[config.mk]
export PLATFORM = asap7
export DESIGN_NAME = key_input_debounce
export DESIGN_NICKNAME = d
export VERILOG_FILES = /design/src/rtl/key_pkg.sv /design/src/rtl/sync_2ff.sv /design/src/rtl/key_input_debounce.sv
export SDC_FILE = /design/constraint.sdc
export NUM_CORES = 1
export LEC_CHECK = 0
export BUFFER_PORTS_ARGS = -buffer_cell BUFx4_ASAP7_75t_R
export CAP_MARGIN = 15
export CORE_UTILIZATION = 35
export CORNER = WC
export CTS_BUF_LIST = BUFx8_ASAP7_75t_R
export CTS_CLUSTER_DIAMETER = 5
export DETAILED_ROUTE_END_ITERATION = 12
export PLACE_DENSITY_LB_ADDON = 0.25
export SETUP_SLACK_MARGIN = 15.0
export SYNTH_ARGS = -nofsm -noshare
export SYNTH_HDL_FRONTEND = slang
export SYNTH_SLANG_ARGS = --single-unit
[constraint.sdc]
# times in ps, capacitances in fF
create_clock -name clk -period 770 [get_ports clk]
set_input_delay 38.5 -clock clk [delete_from_list [all_inputs] [get_ports clk]]
set_output_delay 38.5 -clock clk [all_outputs]
set_load 0.5 [all_outputs]
[src/rtl/key_pkg.sv]
// Shared key codes, debounce state type and button encoder for the arrow-key front-end.
package key_pkg;

  localparam logic [3:0] KEY_NONE    = 4'h0;
  localparam logic [3:0] KEY_UP      = 4'h1;
  localparam logic [3:0] KEY_DOWN    = 4'h2;
  localparam logic [3:0] KEY_LEFT    = 4'h3;
  localparam logic [3:0] KEY_RIGHT   = 4'h4;
  localparam logic [3:0] KEY_START   = 4'h5;
  localparam logic [3:0] KEY_CHORD   = 4'hE;
  localparam logic [3:0] KEY_SEQ_END = 4'hF;

  typedef enum logic [1:0] {
    ST_IDLE,
    ST_QUAL_PRESS,
    ST_HELD,
    ST_QUAL_RELEASE
  } deb_state_t;

  // One-hot button vector to key code; any multi-bit pattern is a chord.
  // KEY_SEQ_END is reserved for the key-match FSM and never produced here.
  function automatic logic [3:0] encode_keys(input logic [4:0] b);
    case (b)
      5'b00000: encode_keys = KEY_NONE;
      5'b00001: encode_keys = KEY_UP;
      5'b00010: encode_keys = KEY_DOWN;
      5'b00100: encode_keys = KEY_LEFT;
      5'b01000: encode_keys = KEY_RIGHT;
      5'b10000: encode_keys = KEY_START;
      default:  encode_keys = KEY_CHORD;
    endcase
  endfunction

endpackage

[src/rtl/sync_2ff.sv]
// One-bit two-flop synchroniser; resets to 0 (released).
module sync_2ff (
  input  logic clk,
  input  logic reset,
  input  logic d,
  output logic q
);

  logic meta;

  // Two-stage capture of the asynchronous input.
  always_ff @(posedge clk or posedge reset) begin
    if (reset) begin
      meta <= 1'b0;
      q    <= 1'b0;
    end else begin
      meta <= d;
      q    <= meta;
    end
  end

endmodule

[src/rtl/key_input_debounce.sv]
// Synchronise, encode and debounce five push buttons into a 4-bit key code.
// Build option KEY_BTN_ACTIVE_LOW_EN: buttons are pulled up (0 = pressed).
module key_input_debounce
  import key_pkg::*;
#(
  parameter int unsigned DEBOUNCE_CYCLES = 400000,
  parameter int unsigned CNT_W           = 19
) (
  input  logic       clk,
  input  logic       reset,
  input  logic [4:0] btn,
  output logic [3:0] key_pressed,
  output logic       key_pulse,
  output logic       key_busy
);

  localparam logic [CNT_W-1:0] CNT_LAST = CNT_W'(DEBOUNCE_CYCLES - 1);

  logic [4:0]       btn_in;
  logic [4:0]       s_btn;
  logic [3:0]       raw_code;
  logic [3:0]       cand;
  logic [CNT_W-1:0] cnt;
  deb_state_t       state;

`ifdef KEY_BTN_ACTIVE_LOW_EN
  assign btn_in = ~btn;
`else
  assign btn_in = btn;
`endif

  // Per-bit synchronisers into the clk domain.
  for (genvar i = 0; i < 5; i++) begin : g_sync
    sync_2ff u_sync (
      .clk   (clk),
      .reset (reset),
      .d     (btn_in[i]),
      .q     (s_btn[i])
    );
  end

  assign raw_code = encode_keys(s_btn);

  // Debounce FSM: a code must hold DEBOUNCE_CYCLES to press, its absence the same to release.
  always_ff @(posedge clk or posedge reset) begin
    if (reset) begin
      state       <= ST_IDLE;
      cand        <= KEY_NONE;
      cnt         <= '0;
      key_pressed <= KEY_NONE;
      key_pulse   <= 1'b0;
    end else begin
      key_pulse <= 1'b0;
      case (state)
        ST_IDLE: begin
          key_pressed <= KEY_NONE;
          if (raw_code != KEY_NONE) begin
            state <= ST_QUAL_PRESS;
            cand  <= raw_code;
            cnt   <= '0;
          end
        end
        ST_QUAL_PRESS: begin
          key_pressed <= KEY_NONE;
          if (raw_code == KEY_NONE) begin
            state <= ST_IDLE;
          end else if (raw_code != cand) begin
            cand <= raw_code;
            cnt  <= '0;
          end else if (cnt == CNT_LAST) begin
            state       <= ST_HELD;
            key_pressed <= cand;
            key_pulse   <= 1'b1;
          end else begin
            cnt <= cnt + CNT_W'(1);
          end
        end
        ST_HELD: begin
          key_pressed <= cand;
          if (raw_code != cand) begin
            state <= ST_QUAL_RELEASE;
            cnt   <= '0;
          end
        end
        ST_QUAL_RELEASE: begin
          // Any code other than cand counts toward release, forcing a 0 gap between keys.
          if (raw_code == cand) begin
            state <= ST_HELD;
          end else if (cnt == CNT_LAST) begin
            state       <= ST_IDLE;
            key_pressed <= KEY_NONE;
          end else begin
            cnt <= cnt + CNT_W'(1);
          end
        end
        default: begin
          state       <= ST_IDLE;
          key_pressed <= KEY_NONE;
        end
      endcase
    end
  end

  assign key_busy = (state == ST_QUAL_PRESS) || (state == ST_QUAL_RELEASE);

endmodule

==> results of run 1 <==
-- synthesized netlist by cell type (4+ instances only) --
cell type / n / area (um^2)
AO22x1: 5 / 0.6561
AOI21x1: 11 / 1.283
AO21x1: 16 / 1.400
AND2x2: 10 / 0.8748
AND3x1: 14 / 1.225
OR2x2: 4 / 0.3499
AO32x1: 7 / 0.8165
NAND2x1: 9 / 0.7873
OAI22x1: 6 / 0.8748
BUFx3: 6 / 0.5249
NOR2x1: 14 / 1.225
OR4x1: 7 / 0.7144
OA21x2: 7 / 0.7144
OR3x1: 6 / 0.5249
DFFASRHQNx1: 40 / 15.16
BUFx6f: 5 / 0.7290
INVx1: 31 / 1.356
-- worst max-delay path: stages, from the launching register on --
cell         delay (ps)
DFFASRHQNx1         130
XOR2x1               54
OA211x2              58
XNOR2x1              36
OR4x1                68
BUFx2                55
AO21x2               71
AND2x4               48
AO221x2              51
-- per-layer routing --
layer / vias up / GRT usage / share of wire / wire [um]
M1: 855 / - / - / -
M2: 1240 / 0.1186 / 0.41 / 223
M3: 80 / 0.1067 / 0.52 / 282
M4: 11 / 0.01192 / 0.055 / 30
M5: 0 / 0.01416 / 0.020 / 11
M6: 0 / 0 / 0 / 0
M7: - / 0 / 0 / 0
-- registers in the layout (all words and copies together) (netlist names) --
signal / cells
g_sync.u_sync.q: 5
cand: 4
g_sync.u_sync.meta: 5
cnt: 19
key_pulse: 1
key_pressed: 4
state: 2
-- through the flow --
step	setup slack [ps]	hold WS (ps)	cell area (um^2)	total power, uW
finish	186.6	5.829	39.06	115.6
CTS	184.4	4.684	39.06	116.7
floorplan	235.3	19.64	35.52	78.81
global placement	193.4	56.96	37.60	80.25
detailed placement	188.7	57.07	37.60	80.30
global route	168.2	3.752	39.06	120.7
-- power breakdown --
part           switching (uW)  leakage [uW]  internal, uW
Clock                    17.3        0.0197          18.5
Sequential               3.90        0.0838          36.0
Combinational            21.6         0.271          18.0
-- cells by family (layout without fill, tap and decap cells) --
logic type	after synthesis	in the layout	synth area share
XOR/XNOR	5	5	0.02544
AO/OA/AOI/OAI	60	60	0.2053
buffers and inverters	45	59	0.08323
other	1	40	0.001294
adder cells (fa/ha/maj)	2	2	0.007762
AND/OR/NAND/NOR	79	79	0.2285
flip-flops	40	40	0.4485
-- cell type report --
cell class,count,area share
Clock buffer,5,0.02240
Clock inverter,3,0.005599
Inverter,32,0.03658
Multi-Input combinational cell,146,0.4043
Sequential cell,40,0.3882
Tap cell,72,0.05375
Tie cell,40,0.04479
Timing Repair Buffer,19,0.04442
-- worst paths after layout --
path                                             from                    end  slack [ps]
worst max-delay path               g_sync[0].u_sync.q                cnt[12]         187
worst min-delay path                           btn[0]  g_sync[0].u_sync.meta           6
worst max register to register     g_sync[0].u_sync.q                cnt[12]         187
worst min register to register  g_sync[4].u_sync.meta     g_sync[4].u_sync.q          67
max in group asynchronous                       reset                 cnt[5]         611
min in group asynchronous                       reset  g_sync[0].u_sync.meta           9
-- what timing repair did --
action | in CTS | in global routing
hold buffers | 5 | 0
setup endpoints to repair | 0 | 0
hold endpoints to repair | 5 | 0
==> impl_results.md, run 1 <==
* Hpwl dp at roughly 400 um
* Fin nets at slightly below 300
* Min Tclk post-route at about 600 ps
* FP Rows at 36
* Sequential area share after synthesis at 0.4485
* Chip width at between 10 and 15 um
* RSZ-0062 raised after global routing: false
* Post-CTS Repair Setup Buffers at 0
* Initial Utilization at 0.3559
* Startpoint Class: register
* Instance count of the mapped netlist at about 230
* Synth Warn # at 1
* N_diodes at 0
* Multi-input gate area at 15.79 um^2
* Num CTS Buffers at 5
* Peak VDD IR at 0.0008072 V
* Hold Path Cell Cnt at 2
* Syn Area/Cell at roughly 0.15 um^2
* Final cell utilization of the core at 0.4111
* Post-route insts no fill at ~360
* Clk Latency, worst-skew pair at about 69 ps
* Slew @ Worst Pin at roughly 180 ps
* Synth async-reset ratio at 1.000
* Max Clk Rate at ~1700 MHz
* P_leak at ~0.37 uW
* Vias per Instance at 6.123
* Post_cts resized at 0
* Share of cells above drive strength 1 at 0.2316
* Crit path max fanout at 11
* Clock tree buffer depth at 2
* Number of I/O port buffers at 12
* # setup viols final at 0
* Final hold violations at 0
* Drt wl/cell at 1.529 um
* CP required at 830 ps
* First-pass GRT wire length at about 940 um
* Netlist Area Pre-Place at 33.81 um^2
* Layout area overhead at 15.52%
* Worst Path Arrival at roughly 640 ps
* Wirelength, routed at 546 um
* Register area at about 15 um^2
* I/O pin count at 13
* Number of clock sinks at 40
* DRT antenna net count at 0
* Commonest cells after routing, fill and taps aside: DFFASRHQNx1 (40), TIEHIx1 (40), INVx1 (30)
* H-tree depth at 2
* CTS clk-pin slew, worst paths at ~26 ps
* Die area at between 100 and 150 um^2
* Headroom to the max-slew limit at 0.4420
* Setup TNS at 0 ps
* Worst Setup End Kind: register
* Setup Skew at 4.322 ps
* Core area at 95.00 um^2
* Top_reg_cell synth: DFFASRHQNx1
* Drt pass-1 iters at 4
* Gp weighted congestion at around 0.54
* Vias at ~2200
* Slew Viols, Final at 0
* FILL cells at 479
* Max Cap Violations at 0
* Hold Path Class: input port to register
* Final period util at 0.7577
* Synthesis-stage register bit count at 40
* Critical path class: register to register
* DRT iter0 DRCs at 65
* R2R depth at 8
* DRC at 0
* P per Cell Area at 2961 mW/mm^2
* Yosys cell types at 40
* Placed Cells at around 340
* GRT Total Usage at 0.05165
* Maximum number of pins on one net before global-route repair at 22
* GRT overflow at 0
* CTS tree: done
* Status: finished clean
* Die height at ~12 um
* Vias in the first global route at ~2000
* Clk root buf: BUFx8
No activity file was read; power rests on OpenSTA's default activity.
==> run 2, diff against run 1 <==
==> constraint.sdc (replaced) <==
# times in ps, capacitances in fF
create_clock -name clk -period 510 [get_ports clk]
set_input_delay 25.5 -clock clk [delete_from_list [all_inputs] [get_ports clk]]
set_output_delay 25.5 -clock clk [all_outputs]
set_load 0.5 [all_outputs]
==> impl_results.md, run 2 (same netlist as run 1, synthesis figures left out) <==
* Final instance area at ~43 um^2
* GRT overflow at 0
* Critical path's top delay family: simple AND/OR/NAND/NOR gates
* Clock tree buffer depth at 2
* GRT Total Usage at 0.05625
* First-pass GRT wire length at just over 1000 um
* CTS tree: done
* Slew @ Worst Pin at 230.1 ps
* Wirelength, routed at 596 um
* Clk Latency, worst-skew pair at just under 70 ps
* Critical path class: register to register
* Maximum number of pins on one net before global-route repair at 34
* Peak VDD IR at 0.001635 V
* Worst Path Arrival at approximately 570 ps
* RR Endpoint: cnt[5]
* DRT antenna net count at 0
* P per Cell Area at 4799 mW/mm^2
* Max Clk Rate at roughly 1900 MHz
* DRT iter0 DRCs at a little over 70
* Fin worst setup slack at -26.15 ps
* DRC at 0
* Startpoint Class: register
* WP depth at 7
* Vias per Instance at a little under 6
* RSZ-0062 raised after global routing: true
* I/O pin count at 13
* FP Rows at 36
* H-tree depth at 2
* Slowest-stage cell, CP: DFFASRHQNx1
* N_diodes at 0
* Worst Setup End Kind: register
* CTS clk-pin slew, worst paths at between 20 and 30 ps
* Core area at about 95 um^2
* Gp weighted congestion at ~0.54
* Share of cells above drive strength 1 at 0.3394
* Min Tclk post-route at around 540 ps
* Num CTS Buffers at 5
* Die height at around 12 um
* Worst path cell trace: XOR2x1, OA211x2, XNOR2x1, OR5x2, AND2x4, OR5x1, AOI21x1
* Largest registers: cnt: 19 flops, g_sync.u_sync.meta: 5 flops, g_sync.u_sync.q: 5 flops
* RR Startpoint: g_sync[2].u_sync.q
* Hold Path Class: input port to register
* Total Power at between 200 and 250 uW
* Die area at about 140 um^2
* Crit path max fanout at 6
* Final hold violations at 0
* P_leak at between 0.4 and 0.5 uW
* Post-route insts no fill at approximately 400
* Clk root buf: BUFx8
* Placed Cells at approximately 380
* Drt pass-1 iters at 4
* Number of I/O port buffers at 12
* Slew Viols, Final at 0
* CP startpoint: g_sync[2].u_sync.q
* Slowest cell delay on critical path at about 120 ps
* Biggest register: cnt
* Initial Utilization at 0.3559
* Fin nets at between 300 and 400
* Setup slack, reg-to-reg at -26 ps
* WP buf/inv at 0
* CP required at between 500 and 600 ps
* Failing checks: setup timing
* Post-DP Area at between 40 and 50 um^2
* Headroom to the max-slew limit at 0.2809
* Max Cap Violations at 0
* Hpwl dp at 438.4 um
* R2R depth at 7
* Final period util at 1.051
* Largest register FFs at 19
* Layout area overhead at 27.30%
* Dpl ws at -26.86 ps
* Setup Skew at just under 4 ps
* # setup viols final at 26
* WHS at approximately 20 ps
* Commonest cells after routing, fill and taps aside: DFFASRHQNx1 (40), TIEHIx1 (40), BUFx2 (37)
* Vias in the first global route at approximately 2300
* Number of clock sinks at 40
* Vias at approximately 2300
* Status: finished with violations
* Drt wl/cell at approximately 1.5 um
* Worst setup path endpoint: cnt[5]
* Chip width at 11.83 um
[run 2: changes by cell type in the layout (fill, tap and decap cells not counted), sizes merged]
cell,change
BUF,+42
INV,-1
NAND2,+1
[run 2: how the worst min path moves through the flow]
stage                      start                    end  slack [ps]  cells after the start
final                     btn[1]  g_sync[1].u_sync.meta          20                      3
after global routing      btn[2]  g_sync[2].u_sync.meta          18                      3
after CTS                 btn[2]  g_sync[2].u_sync.meta          19                      3
after detailed placement  btn[4]  g_sync[4].u_sync.meta          44                      1
after global placement    btn[4]  g_sync[4].u_sync.meta          44                      1
after floorplan           btn[0]  g_sync[0].u_sync.meta           7                      0
[run 2: final cells by class]
class,count,area [um^2]
fill,505,51.96
multi-input combinational,147,16.02
sequential,40,15.16
timing repair buffer,60,5.351
tap,72,2.100
tie,40,1.750
inverter,32,1.429
clock buffer,6,1.050
clock inverter,2,0.1750
[run 2: through the flow]
stage | setup TNS (ps) | util
after CTS | -359.7 | 0.4507
after floorplan | -160.3 | -
final | -422.4 | 0.4530
after global routing | -871.2 | 0.4530
after detailed placement | -433.9 | 0.4246
after global placement | -308.2 | 0.4246
[run 2: what timing repair did]
item / 4_1_cts / 5_1_grt
endpoints found under the setup margin: 28 / 28
pin swaps: 3 / 14
cloned: 1 / 0
hold buffers: 10 / 0
endpoints found under the hold margin: 5 / 0
setup buffers: 2 / 2
resized for setup: 9 / 2
[run 2: worst reg2reg max path, stage by stage (launching register included)]
cell,delay (ps)
DFFASRHQNx1,124
XOR2x1,54
OA211x2,57
XNOR2x1,36
OR5x2,98
AND2x4,46
OR5x1,70
AOI21x1,20
[run 2: layer usage]
metal / global-route usage / up-vias / wire length [um]
M7: 0 / - / 0
M6: 0 / 0 / 0
M5: 0.01386 / 0 / 10
M4: 0.01396 / 10 / 28
M3: 0.1161 / 52 / 305
M2: 0.1300 / 1314 / 252
M1: - / 942 / -
[run 2: report_power, final]
| group | switching [uW] | internal [uW] |
|---|---|---|
| Sequential | 3.31 | 54.4 |
| Combinational | 42.0 | 47.8 |
| Clock | 25.8 | 32.9 |
==> run 3, diff against run 2 <==
--- a/config.mk
+++ b/config.mk
@@ -9,11 +9,12 @@
 export CAP_MARGIN = 15
 export CORE_UTILIZATION = 35
 export CORNER = WC
-export CTS_BUF_LIST = BUFx8_ASAP7_75t_R
+export CTS_BUF_LIST = BUFx2_ASAP7_75t_R
 export CTS_CLUSTER_DIAMETER = 5
 export DETAILED_ROUTE_END_ITERATION = 12
-export PLACE_DENSITY_LB_ADDON = 0.25
+export PLACE_DENSITY = 0.52
 export SETUP_SLACK_MARGIN = 15.0
+export SLEW_MARGIN = 5
 export SYNTH_ARGS = -nofsm -noshare
 export SYNTH_HDL_FRONTEND = slang
 export SYNTH_SLANG_ARGS = --single-unit
==> impl_results.md, run 3 (same netlist as run 1, synthesis figures left out) <==
* Status: finished with violations
* Failing checks: setup timing
* R2R depth at 8
* Clock tree buffer depth at 2
* Clk Latency, worst-skew pair at around 83 ps
* Final period util at 1.059
* Startpoint Class: register
* Total Power at 183.7 uW
* WHS at between 0.4 and 0.5 ps
* RR Startpoint: g_sync[2].u_sync.q
* Vias in the first global route at roughly 2200
* Share of cells above drive strength 1 at 0.3571
* Layout area overhead at 27.30%
* Final hold violations at 0
* GRT Total Usage at 0.05496
* Setup slack, reg-to-reg at -30 ps
* Headroom to the max-slew limit at 0.3038
* Critical path class: register to register
* Num CTS Buffers at 5
* Worst path cell trace: XOR2x1, OA211x2, XNOR2x1, OR5x2, NAND2x2, BUFx6f, OA211x2, AO221x2
* First-pass GRT wire length at around 1000 um
* Slew @ Worst Pin at 222.8 ps
* Die area at 139.9 um^2
* CTS clk-pin slew, worst paths at just over 60 ps
* Die height at between 10 and 15 um
* Slowest-stage cell, CP: DFFASRHQNx1
* Fin worst setup slack at -30.10 ps
* RSZ-0062 raised after global routing: true
* Biggest register: cnt
* GRT overflow at 0
* Largest registers: cnt: 19 flops, g_sync.u_sync.meta: 5 flops, g_sync.u_sync.q: 5 flops
* RR Endpoint: cnt[12]
* WP buf/inv at 1
* FP Rows at 36
* Commonest cells after routing, fill and taps aside: BUFx2 (49), DFFASRHQNx1 (40), TIEHIx1 (40)
* CP required at between 500 and 600 ps
* Max Clk Rate at between 1500 and 2000 MHz
* Register area at 15.16 um^2
* Gp weighted congestion at ~0.55
* Hpwl dp at ~450 um
* Setup TNS at -548.2 ps
* Maximum number of pins on one net before global-route repair at 35
* Crit path max fanout at 6
* Post-route insts no fill at about 410
* H-tree depth at 2
* Core area at 95.00 um^2
* Peak VDD IR at about 0.0012 V
* Critical path's top delay family: flip-flops
* Vias at roughly 2400
* Fin nets at 342
* P per Cell Area at 4268 mW/mm^2
* Multi-input gate area at 15.88 um^2
* N_diodes at 0
* Worst Path Arrival at 597 ps
* Most numerous cell on the critical path: OA211x2
* Clk root buf: BUFx2
* Slowest cell delay on critical path at 136 ps
* Vias per Instance at ~5.9
* Leading cell type in the layout, fill and taps excluded: BUFx2
* FILL cells at slightly above 500
* Max Cap Violations at 0
* Slew Viols, Final at 0
* DRT iter0 DRCs at 38
* DRC at 0
* Dpl ws at -34.62 ps
* DRT antenna net count at 0
* Worst Setup End Kind: register
* Initial Utilization at 0.3559
* Chip width at roughly 12 um
* P_leak at approximately 0.46 uW
* Drt wl/cell at between 1 and 1.5 um
* Largest register FFs at 19
* Drt pass-1 iters at 2
* CTS tree: done
* Number of clock sinks at 40
* Number of I/O port buffers at 12
* Hold Path Class: input port to asynchronous set/reset pin
* Placed Cells at 380
* Min Tclk post-route at 540.1 ps
* Setup Skew at ~11 ps
* # setup viols final at 27
* Wirelength, routed at around 600 um
* I/O pin count at 13
## run 3: timing repair
action / 4_1_cts / 5_1_grt
setup buffers: 4 / 2
pin swaps: 13 / 5
cloned: 0 / 0
resized for setup: 10 / 2
hold buffers: 15 / 0
endpoints found under the hold margin: 5 / 0
endpoints found under the setup margin: 28 / 29
## run 3: through the flow
step	utilization	cell area, um^2
floorplan	-	35.53
global placement	0.4269	40.56
detailed placement	0.4269	40.56
CTS	0.4520	42.94
global route	0.4530	43.04
finish	0.4530	43.04
## run 3: cell type report
type,instances,share of cell area
Multi-Input combinational cell,146,0.3689
Clock inverter,3,0.005420
Timing Repair Buffer,70,0.1423
Tap cell,72,0.04878
Clock buffer,5,0.008469
Sequential cell,40,0.3523
Tie cell,40,0.04065
Inverter,32,0.03320
## run 3: where the power goes
part	switching, uW	total [uW]	internal (uW)	leakage (uW)
registers	3.41	57.4	53.9	0.0838
logic	41.6	90.8	48.9	0.364
clock network	25.3	35.4	10.1	0.00825
## run 3: worst register-to-register path, stage delays in order, from the launching register on
cell,delay (ps)
DFFASRHQNx1,136
XOR2x1,51
OA211x2,57
XNOR2x1,35
OR5x2,95
NAND2x2,39
BUFx6f,35
OA211x2,38
AO221x2,30
## run 3: worst max-delay path by stage
| stage | cells after the start | end | slack [ps] | start |
|---|---|---|---|---|
| 2_1_floorplan | 8 | cnt[6] | -19 | g_sync[2].u_sync.q |
| 3_3_place_gp | 8 | cnt[18] | -27 | g_sync[2].u_sync.q |
| 3_5_place_dp | 8 | cnt[18] | -35 | g_sync[2].u_sync.q |
| 4_1_cts | 8 | cnt[12] | -34 | g_sync[2].u_sync.q |
| 5_1_grt | 9 | key_pressed[0] | -45 | g_sync[2].u_sync.q |
| 6_report | 8 | cnt[12] | -30 | g_sync[2].u_sync.q |
## run 3: metal layers
| layer | track usage | wire, um | vias to the layer above |
|---|---|---|---|
| M7 | 0 | 0 | - |
| M6 | 0 | 0 | 0 |
| M1 | - | - | 958 |
| M4 | 0.01599 | 34 | 8 |
| M2 | 0.1325 | 261 | 1344 |
| M5 | 0.01054 | 8 | 0 |
| M3 | 0.1092 | 289 | 78 |
